`src/rtl/onehot_sel_seq_if.sv`:
```
// Command/beat bundle for the one-hot select sequencer.
// master = control/test sequencer side, slave = the sequencer block.
interface onehot_sel_seq_if #(
  parameter int SEL_W = 2
);
  localparam int N_OUT = 2**SEL_W;

  logic             in_valid;
  logic             in_ready;
  logic [SEL_W-1:0] sel;
  logic             sweep;
  logic             dir;
  logic             abort;
  logic [N_OUT-1:0] y;
  logic             out_valid;
  logic             out_ready;
  logic             out_last;
  logic             busy;

  modport master (
    output in_valid,
    input  in_ready,
    output sel,
    output sweep,
    output dir,
    output abort,
    input  y,
    input  out_valid,
    output out_ready,
    input  out_last,
    input  busy
  );

  modport slave (
    input  in_valid,
    output in_ready,
    input  sel,
    input  sweep,
    input  dir,
    input  abort,
    output y,
    output out_valid,
    input  out_ready,
    output out_last,
    output busy
  );
endinterface

```
`src/rtl/onehot_sel_seq.sv`:
```
// Registered select-to-one-hot decoder with direct and sweep
// commands behind valid/ready handshakes.
module onehot_sel_seq #(
  parameter int SEL_W     = 2,
  parameter bit MSB_FIRST = 1'b1
) (
  input logic          clk,
  input logic          rst,
  onehot_sel_seq_if.slave bus
);
  localparam int N_OUT = 2**SEL_W;
  localparam logic [SEL_W-1:0] ONE = SEL_W'(1);
  localparam logic [SEL_W-1:0] BL_INIT = SEL_W'(N_OUT - 1);

  typedef enum logic [1:0] {
    IDLE,
    DIRECT,
    SWEEP
  } state_t;

  state_t state_q, state_d;

  logic [N_OUT-1:0] y_q, y_d;
  logic             vld_q, vld_d;
  logic             last_q, last_d;
  logic             dir_q, dir_d;
  logic [SEL_W-1:0] idx_q, idx_d;
  logic [SEL_W-1:0] bl_q, bl_d;
  logic [SEL_W-1:0] idx_nxt;
  logic [SEL_W-1:0] bl_nxt;
  logic             accept;
  logic             hs;
  logic             abort_sw;

  function automatic logic [N_OUT-1:0] onehot(
    input logic [SEL_W-1:0] k
  );
    logic [N_OUT-1:0] v;
    v = '0;
    for (int i = 0; i < N_OUT; i++) begin
      if (MSB_FIRST)
        v[i] = ((N_OUT - 1 - i) == int'(k));
      else
        v[i] = (i == int'(k));
    end
    return v;
  endfunction

  assign bus.in_ready =
    (~vld_q | (bus.out_ready & last_q)) & ~rst;

  assign accept   = bus.in_valid & bus.in_ready;
  assign hs       = vld_q & bus.out_ready;
  assign abort_sw = bus.abort & (state_q == SWEEP);

  assign idx_nxt = dir_q ? idx_q - ONE : idx_q + ONE;
  assign bl_nxt  = bl_q - ONE;

  // accept can only fire on the final beat, so it never
  // competes with an abort of a non-last sweep beat
  always_comb begin
    state_d = state_q;
    y_d     = y_q;
    vld_d   = vld_q;
    last_d  = last_q;
    dir_d   = dir_q;
    idx_d   = idx_q;
    bl_d    = bl_q;
    if (accept) begin
      y_d   = onehot(bus.sel);
      vld_d = 1'b1;
      if (bus.sweep) begin
        idx_d   = bus.sel;
        bl_d    = BL_INIT;
        dir_d   = bus.dir;
        last_d  = (N_OUT == 1);
        state_d = SWEEP;
      end else begin
        last_d  = 1'b1;
        state_d = DIRECT;
      end
    end else if (abort_sw) begin
      vld_d   = 1'b0;
      last_d  = 1'b0;
      state_d = IDLE;
    end else if (hs) begin
      if (last_q) begin
        vld_d   = 1'b0;
        last_d  = 1'b0;
        state_d = IDLE;
      end else begin
        idx_d  = idx_nxt;
        bl_d   = bl_nxt;
        y_d    = onehot(idx_nxt);
        last_d = (bl_nxt == '0);
      end
    end
  end

  always_ff @(posedge clk) begin
    if (rst) begin
      state_q <= IDLE;
      y_q     <= '0;
      vld_q   <= 1'b0;
      last_q  <= 1'b0;
      dir_q   <= 1'b0;
      idx_q   <= '0;
      bl_q    <= '0;
    end else begin
      state_q <= state_d;
      y_q     <= y_d;
      vld_q   <= vld_d;
      last_q  <= last_d;
      dir_q   <= dir_d;
      idx_q   <= idx_d;
      bl_q    <= bl_d;
    end
  end

  assign bus.y         = y_q;
  assign bus.out_valid = vld_q;
  assign bus.out_last  = last_q;
  assign bus.busy      = (state_q == SWEEP);
endmodule

```
`src/flat_wrapper.sv`:
```
// flat-port wrapper written by rule: the top's interface ports become plain ports
module onehot_sel_seq_flat 
#(
  parameter int SEL_W     = 2,
  parameter bit MSB_FIRST = 1'b1
)
  (clk, rst, bus_in_valid, bus_in_ready, bus_sel, bus_sweep, bus_dir, bus_abort, bus_y, bus_out_valid, bus_out_ready, bus_out_last, bus_busy);
  onehot_sel_seq_if #(.SEL_W(SEL_W)) bus_i ();
  input logic clk;
  input logic rst;
  input wire logic [$bits(bus_i.in_valid)-1:0] bus_in_valid;
  output wire logic [$bits(bus_i.in_ready)-1:0] bus_in_ready;
  input wire logic [$bits(bus_i.sel)-1:0] bus_sel;
  input wire logic [$bits(bus_i.sweep)-1:0] bus_sweep;
  input wire logic [$bits(bus_i.dir)-1:0] bus_dir;
  input wire logic [$bits(bus_i.abort)-1:0] bus_abort;
  output wire logic [$bits(bus_i.y)-1:0] bus_y;
  output wire logic [$bits(bus_i.out_valid)-1:0] bus_out_valid;
  input wire logic [$bits(bus_i.out_ready)-1:0] bus_out_ready;
  output wire logic [$bits(bus_i.out_last)-1:0] bus_out_last;
  output wire logic [$bits(bus_i.busy)-1:0] bus_busy;
  assign bus_i.in_valid = bus_in_valid;
  assign bus_in_ready = bus_i.in_ready;
  assign bus_i.sel = bus_sel;
  assign bus_i.sweep = bus_sweep;
  assign bus_i.dir = bus_dir;
  assign bus_i.abort = bus_abort;
  assign bus_y = bus_i.y;
  assign bus_out_valid = bus_i.out_valid;
  assign bus_i.out_ready = bus_out_ready;
  assign bus_out_last = bus_i.out_last;
  assign bus_busy = bus_i.busy;
  onehot_sel_seq #(.SEL_W(SEL_W), .MSB_FIRST(MSB_FIRST)) u_core (.clk(clk), .rst(rst), .bus(bus_i));
endmodule
```
`config.mk`:
```
export PLATFORM = ihp-sg13g2
export DESIGN_NAME = onehot_sel_seq_flat
export DESIGN_NICKNAME = d
export VERILOG_FILES = /design/src/rtl/onehot_sel_seq_if.sv /design/src/rtl/onehot_sel_seq.sv /design/src/flat_wrapper.sv
export SDC_FILE = /design/constraint.sdc
export NUM_CORES = 1
export LEC_CHECK = 0
export ABC_CLOCK_PERIOD_IN_PS = 1100
export BUFFER_PORTS_ARGS = -buffer_cell sg13g2_buf_2
export CORE_AREA = 35 35 98 101
export CTS_CLUSTER_DIAMETER = 50
export DETAILED_ROUTE_END_ITERATION = 10
export DIE_AREA = 0 0 133 136
export SETUP_SLACK_MARGIN = 0.1
export SLEW_MARGIN = 15
export SYNTH_ARGS = -nofsm -noshare
export SYNTH_HDL_FRONTEND = slang
export SYNTH_SLANG_ARGS = --single-unit
```
`constraint.sdc`:
```
create_clock -name clk -period 1.1 [get_ports clk]
set_input_delay 0.22 -clock clk [delete_from_list [all_inputs] [get_ports clk]]
set_output_delay 0.22 -clock clk [all_outputs]
set_load 0.01 [all_outputs]
```
==> metrics.txt, run 1 <==
outcome finished, final reports clean; commonest cells in the netlist 13 x dfrbpq_1, 11 x a21oi_1, 9 x nand2_1; critical path required time between 1 and 1.5 ns; io pins 17; all-layer global routing usage 2.32%; Max H-tree Level 1; count leader, synth dfrbpq_1; actual slew at the worst max-slew pin 0.202 ns; Worst-Skew Late Latency roughly 0.18 ns; pin count of the biggest net entering global routing 9; Mapped Cells 83; die footprint between 15000 and 20000 sq um; final setup violation count 0; Clock Skew 0.00238 ns; drt pass-1 iters 4; vias in the first global route 700; Mapped Area 1350 sq um; Worst-path clk slew roughly 0.080 ns; Area contributors post-synth dfrbpq_1 47%, a21oi_1 7.4%, nand2_1 4.8%, nand3_1 4.0%, nor2b_1 4.0%; prevailing post-synth register cell dfrbpq_1; Power Density about 600 nW/um^2; final period utilization 88.9%; hold path cells 3; number of max-fanout violations in the final report 0; Iter 0 DRT Violations 26; gr ovfl total 0; Fill cells roughly 250; Die Span X approximately 130 um; multi-input logic area ~660 sq um; RSZ-0062 raised after global routing yes; Post-route DRC 0; synth-to-layout area growth 25.2%; crit path launch type register; first-pass GRT wire length between 4000 and 5000 um; r2r setup slk 0.12 ns; top cell type's share of synthesized area approximately 47%; TritonCTS clock tree done; Die Y around 140 um; Nets 133; core area about 3800 sq um; root buffer cell buf_2; crit-path max FO 8; maximum VDD drop roughly 0.0020 V; Hold Fails Final Rpt 0; worst r2r path cells 6; CTS Sinks 13; FF+latch count, synth 13; floorplan row count 16; vias per inst between 5 and 6; placed cell count 116; Routed Antenna Nets 0; # diodes 0; fmax slightly above 1000 MHz; clock buffer depth 2; cell taking the most area after synthesis dfrbpq_1; sequential cell area fraction in the yosys report 47.1%; Crit. End Element register; GPL Wtd Cong between 0.4 and 0.5; max capacitance violation total 0; Final Non-Filler Cells roughly 120; antenna violations before repair 0; Syn. warnings 1; leakage about 140 nW; Slew HR around 92%; fin crit period between 0.9 and 1 ns; max-slew violation count 0; Vias 688; critical path class reg2reg; Initial Utilization between 30 and 40%; Routed WL slightly below 3000 um; CP arrival between 1 and 1.5 ns; DP HPWL between 2000 and 2500 um; Port Buf Inserts 16; drt wl/cell 24.2 um; tap cell count 0; Unique masters post-synth 25; Hold Path Class in2reg; ratio of cells with drive above 1 in the final layout about a quarter; average cell area after synthesis 16.3 sq um; hold buffer count at cts 0; setup TNS 0 ns; FF/Latch Area around 640 sq um; TritonCTS buffer count 3
## repair_timing
item,CTS,global route
gates resized for setup,2,7
setup buffers,2,1
pin swaps,1,4
setup endpoints to repair,6,10
## cells by family (layout without fill, tap and decap cells)
family / Yosys count / in the layout / synth area share [%]
AO/OA/AOI/OAI: 18 / 18 / 13.6
AND/OR/NAND/NOR: 40 / 40 / 28.1
flip-flops: 13 / 13 / 47.1
buffers and inverters: 7 / 35 / 5.50
other: 1 / 13 / 0.537
multiplexers: 3 / 3 / 4.16
XOR/XNOR: 1 / 1 / 1.07
## path summary, 6_finish.rpt
check / endpoint / from
max: u_core.bus.y[0] / u_core.state_q[0]
min: u_core.dir_q / bus_dir
max reg2reg: u_core.bus.y[0] / u_core.state_q[0]
min reg2reg: u_core.dir_q / u_core.dir_q
## stage by stage
step                hold slack [ns]  total power [mW]  util, %  cell area [sq um]  setup slack, ns
floorplan                     0.279             0.807        -               1440            0.175
global placement              0.302             0.860     42.3               1610           0.0444
detailed placement            0.303             0.864     42.3               1610           0.0170
CTS                           0.194              1.02     43.7               1660            0.103
global route                  0.194              1.06     44.5               1690           0.0708
finish                        0.199              1.02     44.5               1690            0.122
## sequential cells by signal, indices dropped and copies added (netlist names)
name / count
u_core.bl_q: 2
u_core.bus.out_last: 1
u_core.bus.out_valid: 1
u_core.bus.y: 4
u_core.dir_q: 1
u_core.idx_q: 2
u_core.state_q: 2
## per-layer routing
| layer | part of all wire [%] | wire length (um) | global-route usage (%) | vias up |
|---|---|---|---|---|
| Metal5 | 0 | 0 | 0 | - |
| Metal4 | 1.6 | 49 | 0 | 0 |
| Metal3 | 36 | 1080 | 3.01 | 16 |
| Metal2 | 62 | 1850 | 6.74 | 304 |
| Metal1 | - | - | - | 368 |
## power breakdown
group	switching, mW	internal (mW)
Sequential	0.0175	0.680
Combinational	0.0842	0.0792
Clock	0.102	0.0578
Total	0.204	0.817
## worst max-delay path: stages, from the launching register on
cell and delay [ns]:
dfrbpq_2 0.20, nand3b_1 0.08, and4_2 0.22, buf_8 0.10, mux2_1 0.16, nand2_2 0.04, a21oi_2 0.06
## cells in the final DEF, fill, tap and decap left out, types with 2 or more instances in the layout
cell type  count
a21oi_1        8
a21oi_2        3
a221oi_1       3
and3_1         3
buf_1          9
buf_2         20
dfrbpq_1       9
dfrbpq_2       4
inv_1          5
mux2_1         2
nand2_1        7
nand2_2        2
nand2b_1       4
nand3_1        6
nand3b_1       4
nor2_1         3
nor2b_1        6
o21ai_1        3
tiehi         13
## area by class of cell
type | count | area share, %
repair buffers | 27 | 14.4
inverters | 4 | 1.29
flip-flops and latches | 13 | 38.0
clock buffers | 3 | 1.61
multi-input cells | 62 | 38.8
clock inverters | 1 | 0.322
tie cells | 13 | 5.57
No activity file was read; power rests on OpenSTA's default activity.
==> run 2, diff against run 1 <==
BUFFER_PORTS_ARGS = -buffer_cell sg13g2_buf_1   (was -buffer_cell sg13g2_buf_2)
==> metrics.txt, run 2 (synthesized netlist as in run 1, its figures left out) <==
outcome finished, final reports clean; pin count of the biggest net entering global routing 9 (unchanged); worst r2r path cells 6 (unchanged); fin util 43.1% (-1.4 points); Top Family by Delay on Critical Path simple AND/OR/NAND/NOR gates; Hold Fails Final Rpt 0 (unchanged); Iter 0 DRT Violations 26 (unchanged); Max H-tree Level 1 (unchanged); clock buffer depth 2 (unchanged); Power Density 612 nW/um^2 (+1.4%); Routed Antenna Nets 0 (unchanged); Crit. End Element register; Die Span X 133 um (unchanged); synth-to-layout area growth 21.3%; multi-input logic area 653 sq um (-0.55%); root buffer cell buf_2; core area 3800 sq um (unchanged); crit path launch type register; Place WS 0.0184 ns (+0.00136 ns); Metal3 Routed Length 1040 um (-3.2%); gr ovfl total 0 (unchanged); io pins 17 (unchanged); number of max-fanout violations in the final report 0 (unchanged); fmax 984 MHz (-3.8%); max-slew violation count 0 (unchanged); setup TNS 0 ns (unchanged); Post-Layout Inst Area 1640 sq um (-3.1%); final period utilization 92.4% (+3.5 points); tap cell count 0 (unchanged); Worst-path clk slew 0.08 ns (about the same); TritonCTS buffer count 3 (unchanged); drt pass-1 iters 4 (unchanged); RSZ-0062 raised after global routing yes; floorplan row count 16 (unchanged); die footprint 18100 sq um (unchanged); final setup violation count 0 (unchanged); most frequent cells in the layout 22 x buf_1, 13 x tiehi, 11 x dfrbpq_1, 8 x a21oi_1, 8 x nand2_1; Slowest-stage cell, CP and4_2; Clock Skew 0.00107 ns (-0.00131 ns); # diodes 0 (unchanged); crit-path max FO 8 (unchanged); Port Buf Inserts 16 (unchanged); Die Y 136 um (unchanged); leading cell type in the layout, fill and taps excluded buf_1; hold path cells 3 (unchanged); CP arrival 1.08 ns (+0.03 ns); max capacitance violation total 0 (unchanged); wire length on Metal4 47 um (-4.1%); vias per inst 5.46 (-2.4%); fin crit period 1.02 ns (+0.0384 ns); maximum VDD drop 0.00395 V (+98%); vias in the first global route 673 (-3.9%); Initial Utilization 35.5% (unchanged); ratio of cells with drive above 1 in the final layout 10.8% (-15 points); Vias 655 (-4.8%); Slew HR 92.7% (+0.74 points); DP HPWL 2210 um (-4.6%); critical path required time 1.16 ns (about the same); Routed WL 2670 um (-11%); FF/Latch Area 640 sq um (-0.56%); all-layer global routing usage 2.14% (-0.18 points); critical path class reg2reg; Post-route DRC 0 (unchanged); drt wl/cell 22.2 um (-8.3%); Placed Instance Area 1560 sq um (-2.7%); Nets 130 (-2.3%); Final WS setup 0.0832 ns (-0.0384 ns); max FFs per register 4 (unchanged); GPL Wtd Cong 0.453 (unchanged); Hold Path Class in2reg; leakage 136 nW (-0.30%); CP Cell Sequence nand3b_1 -> and4_2 -> buf_8 -> mux2_1 -> nand2_1 -> a21oi_2; first-pass GRT wire length 4180 um (-9.2%); TritonCTS clock tree done; Worst path max stage delay 0.24 ns (+0.02 ns); Worst-Skew Late Latency 0.17 ns (about the same); WL Metal2 1580 um (-15%); Crit path buffers/inverters 1 (unchanged); Fill cells 259 (+3.2%); actual slew at the worst max-slew pin 0.184 ns (-0.0185 ns); WP depth 6 (unchanged); antenna violations before repair 0 (unchanged); CTS Sinks 13 (unchanged)
==> run 2: cell count changes in the layout (fill, tap and decap cells not counted) <==
cell,change
buf_1,+13
buf_2,-17
buf_4,+1
dfrbpq_1,+2
dfrbpq_2,-2
nand2_1,+1
nand2_2,-1
==> run 2: power by group <==
group	internal [mW]	switching [mW]
logic	0.0712	0.0773
clock network	0.0578	0.100
registers	0.678	0.0181
==> run 2: worst paths after layout <==
kind         slack [ns]         startpoint                end
max                0.08  u_core.state_q[0]    u_core.bus.y[0]
min reg2reg        0.33  u_core.state_q[1]  u_core.state_q[1]
min                0.21            bus_dir       u_core.dir_q
max reg2reg        0.08  u_core.state_q[0]    u_core.bus.y[0]
==> run 2: final cells by class <==
cell class / count / share of cell area, %
Tie cell: 13 / 5.75
Sequential cell: 13 / 39.0
Timing Repair Buffer: 24 / 12.1
Inverter: 4 / 1.33
Clock buffer: 3 / 1.66
Clock inverter: 1 / 0.332
Multi-Input combinational cell: 62 / 39.8
==> run 2: layer usage <==
metal / part of all wire [%] / vias up / global-route usage, %
Metal3: 39 / 8 / 2.99
Metal2: 59 / 284 / 5.93
Metal1: - / 363 / -
Metal4: 1.8 / 0 / 0
Metal5: 0 / - / 0
==> run 2: worst reg2reg max path, delay by kind of cell, from the launching register on <==
kind | cells | stage delay (ns)
and+or+nand+nor | 3 | 0.38
DFF | 1 | 0.21
AOI/OAI and AO/OA | 1 | 0.06
muxes | 1 | 0.15
buffers and inverters | 1 | 0.10
==> run 2: what timing repair did <==
item,4_1_cts,5_1_grt
resized for setup,2,5
setup endpoints to repair,10,10
pin swaps,1,4
hold buffers,0,0
setup buffers,1,1
endpoints found under the hold margin,0,0
==> run 2: stage by stage <==
step	power [mW]	hold slack, ns	instances
2_1_floorplan	0.807	0.279	95
3_3_place_gp	0.850	0.306	114
3_5_place_dp	0.853	0.307	114
4_1_cts	1.01	0.211	119
5_1_grt	1.05	0.207	120
6_report	1.00	0.211	120
==> run 3, diff against run 2 <==
SETUP_SLACK_MARGIN = 0.15   (was 0.1)
==> metrics.txt, run 3 (synthesized netlist as in run 1, its figures left out) <==
Hold Path Class in2reg; TritonCTS buffer count 3 (unchanged); Worst-path clk slew 0.08 ns (about the same); outcome finished, final reports clean; DP HPWL 2210 um (unchanged); die footprint 18100 sq um (unchanged); fin crit period 0.988 ns (-0.0283 ns); tap cell count 0 (unchanged); max FFs per register 4 (unchanged); final setup violation count 0 (unchanged); actual slew at the worst max-slew pin 0.182 ns (-0.00148 ns); leakage 134 nW (-1.5%); critical path class reg2reg; drt wl/cell 22.9 um (+3.0%); Worst-Skew Late Latency 0.17 ns (about the same); Nets 134 (+3.1%); Power Density 603 nW/um^2 (-1.5%); setup TNS 0 ns (unchanged); io pins 17 (unchanged); RSZ-0062 raised after global routing yes; Fill cells 255 (-1.5%); Place WS 0.0184 ns (unchanged); Crit. End Element register; core area 3800 sq um (unchanged); clock buffer depth 2 (unchanged); r2r setup slk 0.11 ns (+0.03 ns); Slew HR 92.7% (about the same); Max H-tree Level 1 (unchanged); Port Buf Inserts 16 (unchanged); placed cell count 114 (unchanged); vias in the first global route 676 (+0.45%); Routed Antenna Nets 0 (unchanged); TritonCTS clock tree done; Hold Fails Final Rpt 0 (unchanged); Final WS setup 0.112 ns (+0.0283 ns); first-pass GRT wire length 4230 um (+1.2%); final period utilization 89.9% (-2.6 points); Post-route DRC 0 (unchanged); maximum VDD drop 0.00398 V (+0.90%); floorplan row count 16 (unchanged); fmax 1010 MHz (+2.9%); fin util 44.4% (+1.3 points); CTS Sinks 13 (unchanged); Vias 695 (+6.1%); FF/Latch Area 644 sq um (+0.57%); gr ovfl total 0 (unchanged); crit-path max FO 8 (unchanged); leading cell type in the layout, fill and taps excluded buf_1; Final Non-Filler Cells 124 (+3.3%); Clock Skew 0.000570 ns (-0.000503 ns); max capacitance violation total 0 (unchanged); pin count of the biggest net entering global routing 9 (unchanged); Initial Utilization 35.5% (unchanged); hold buffer count at cts 0 (unchanged); synth-to-layout area growth 25.0%; number of max-fanout violations in the final report 0 (unchanged); all-layer global routing usage 2.16% (+0.022 points); root buffer cell buf_2; GPL Wtd Cong 0.453 (unchanged); multi-input logic area 659 sq um (+0.83%); most frequent cells in the layout 25 x buf_1, 13 x tiehi, 9 x dfrbpq_1, 8 x nand2_1, 7 x a21oi_1; CP arrival 1.05 ns (-0.03 ns); Die Span X 133 um (unchanged); crit path launch type register; vias per inst 5.60 (+2.7%); ratio of cells with drive above 1 in the final layout 13.7% (+2.9 points); critical path required time 1.16 ns (about the same); antenna violations before repair 0 (unchanged); # diodes 0 (unchanged); max-slew violation count 0 (unchanged); Routed WL 2840 um (+6.4%); Iter 0 DRT Violations 60 (+130%); drt pass-1 iters 4 (unchanged); Die Y 136 um (unchanged)
run 3: final cells by class:
| class | count | area share [%] |
|---|---|---|
| timing repair buffer | 28 | 14.1 |
| clock inverter | 1 | 0.322 |
| tie | 13 | 5.59 |
| inverter | 4 | 1.29 |
| clock buffer | 3 | 1.61 |
| sequential | 13 | 38.1 |
| multi-input combinational | 62 | 39.0 |
run 3: per-layer routing:
| metal | vias up | global-route usage, % | wire length [um] |
|---|---|---|---|
| Metal2 | 305 | 6.06 | 1680 |
| Metal3 | 17 | 2.97 | 1080 |
| Metal5 | - | 0 | 0 |
| Metal1 | 373 | - | - |
| Metal4 | 0 | 0 | 75 |
run 3: what timing repair did:
action | in CTS | in global routing
setup buffers | 2 | 4
gates cloned | 0 | 0
resized for setup | 7 | 4
endpoints found under the setup margin | 10 | 10
pin swaps | 3 | 5
run 3: per-stage QoR:
stage	cell area [sq um]	hold WS (ns)	power, mW
2_1_floorplan	1440	0.279	0.807
5_1_grt	1690	0.207	1.06
6_report	1690	0.214	1.02
3_5_place_dp	1560	0.307	0.853
3_3_place_gp	1560	0.306	0.850
4_1_cts	1650	0.211	1.02
run 3: power by group:
group / switching, mW / total (mW) / internal (mW)
Clock: 0.0996 / 0.157 / 0.0577
Combinational: 0.0834 / 0.162 / 0.0781
Sequential: 0.0189 / 0.699 / 0.680
Total: 0.202 / 1.02 / 0.816
run 3: worst max-delay path, cell delays in order, from the launching register on:
cell and delay, ns:
dfrbpq_2 0.21, nand3b_1 0.09, and4_2 0.22, buf_8 0.10
mux2_1 0.15, nand2_1 0.04, a21oi_1 0.06
run 3: worst paths after layout:
kind | cells past startpoint | to | start
setup / recovery | 6 | u_core.bus.y[2] | u_core.state_q[0]
hold / removal | 3 | u_core.dir_q | bus_dir
setup reg to reg | 6 | u_core.bus.y[2] | u_core.state_q[0]
hold reg to reg | 2 | u_core.state_q[1] | u_core.state_q[1]
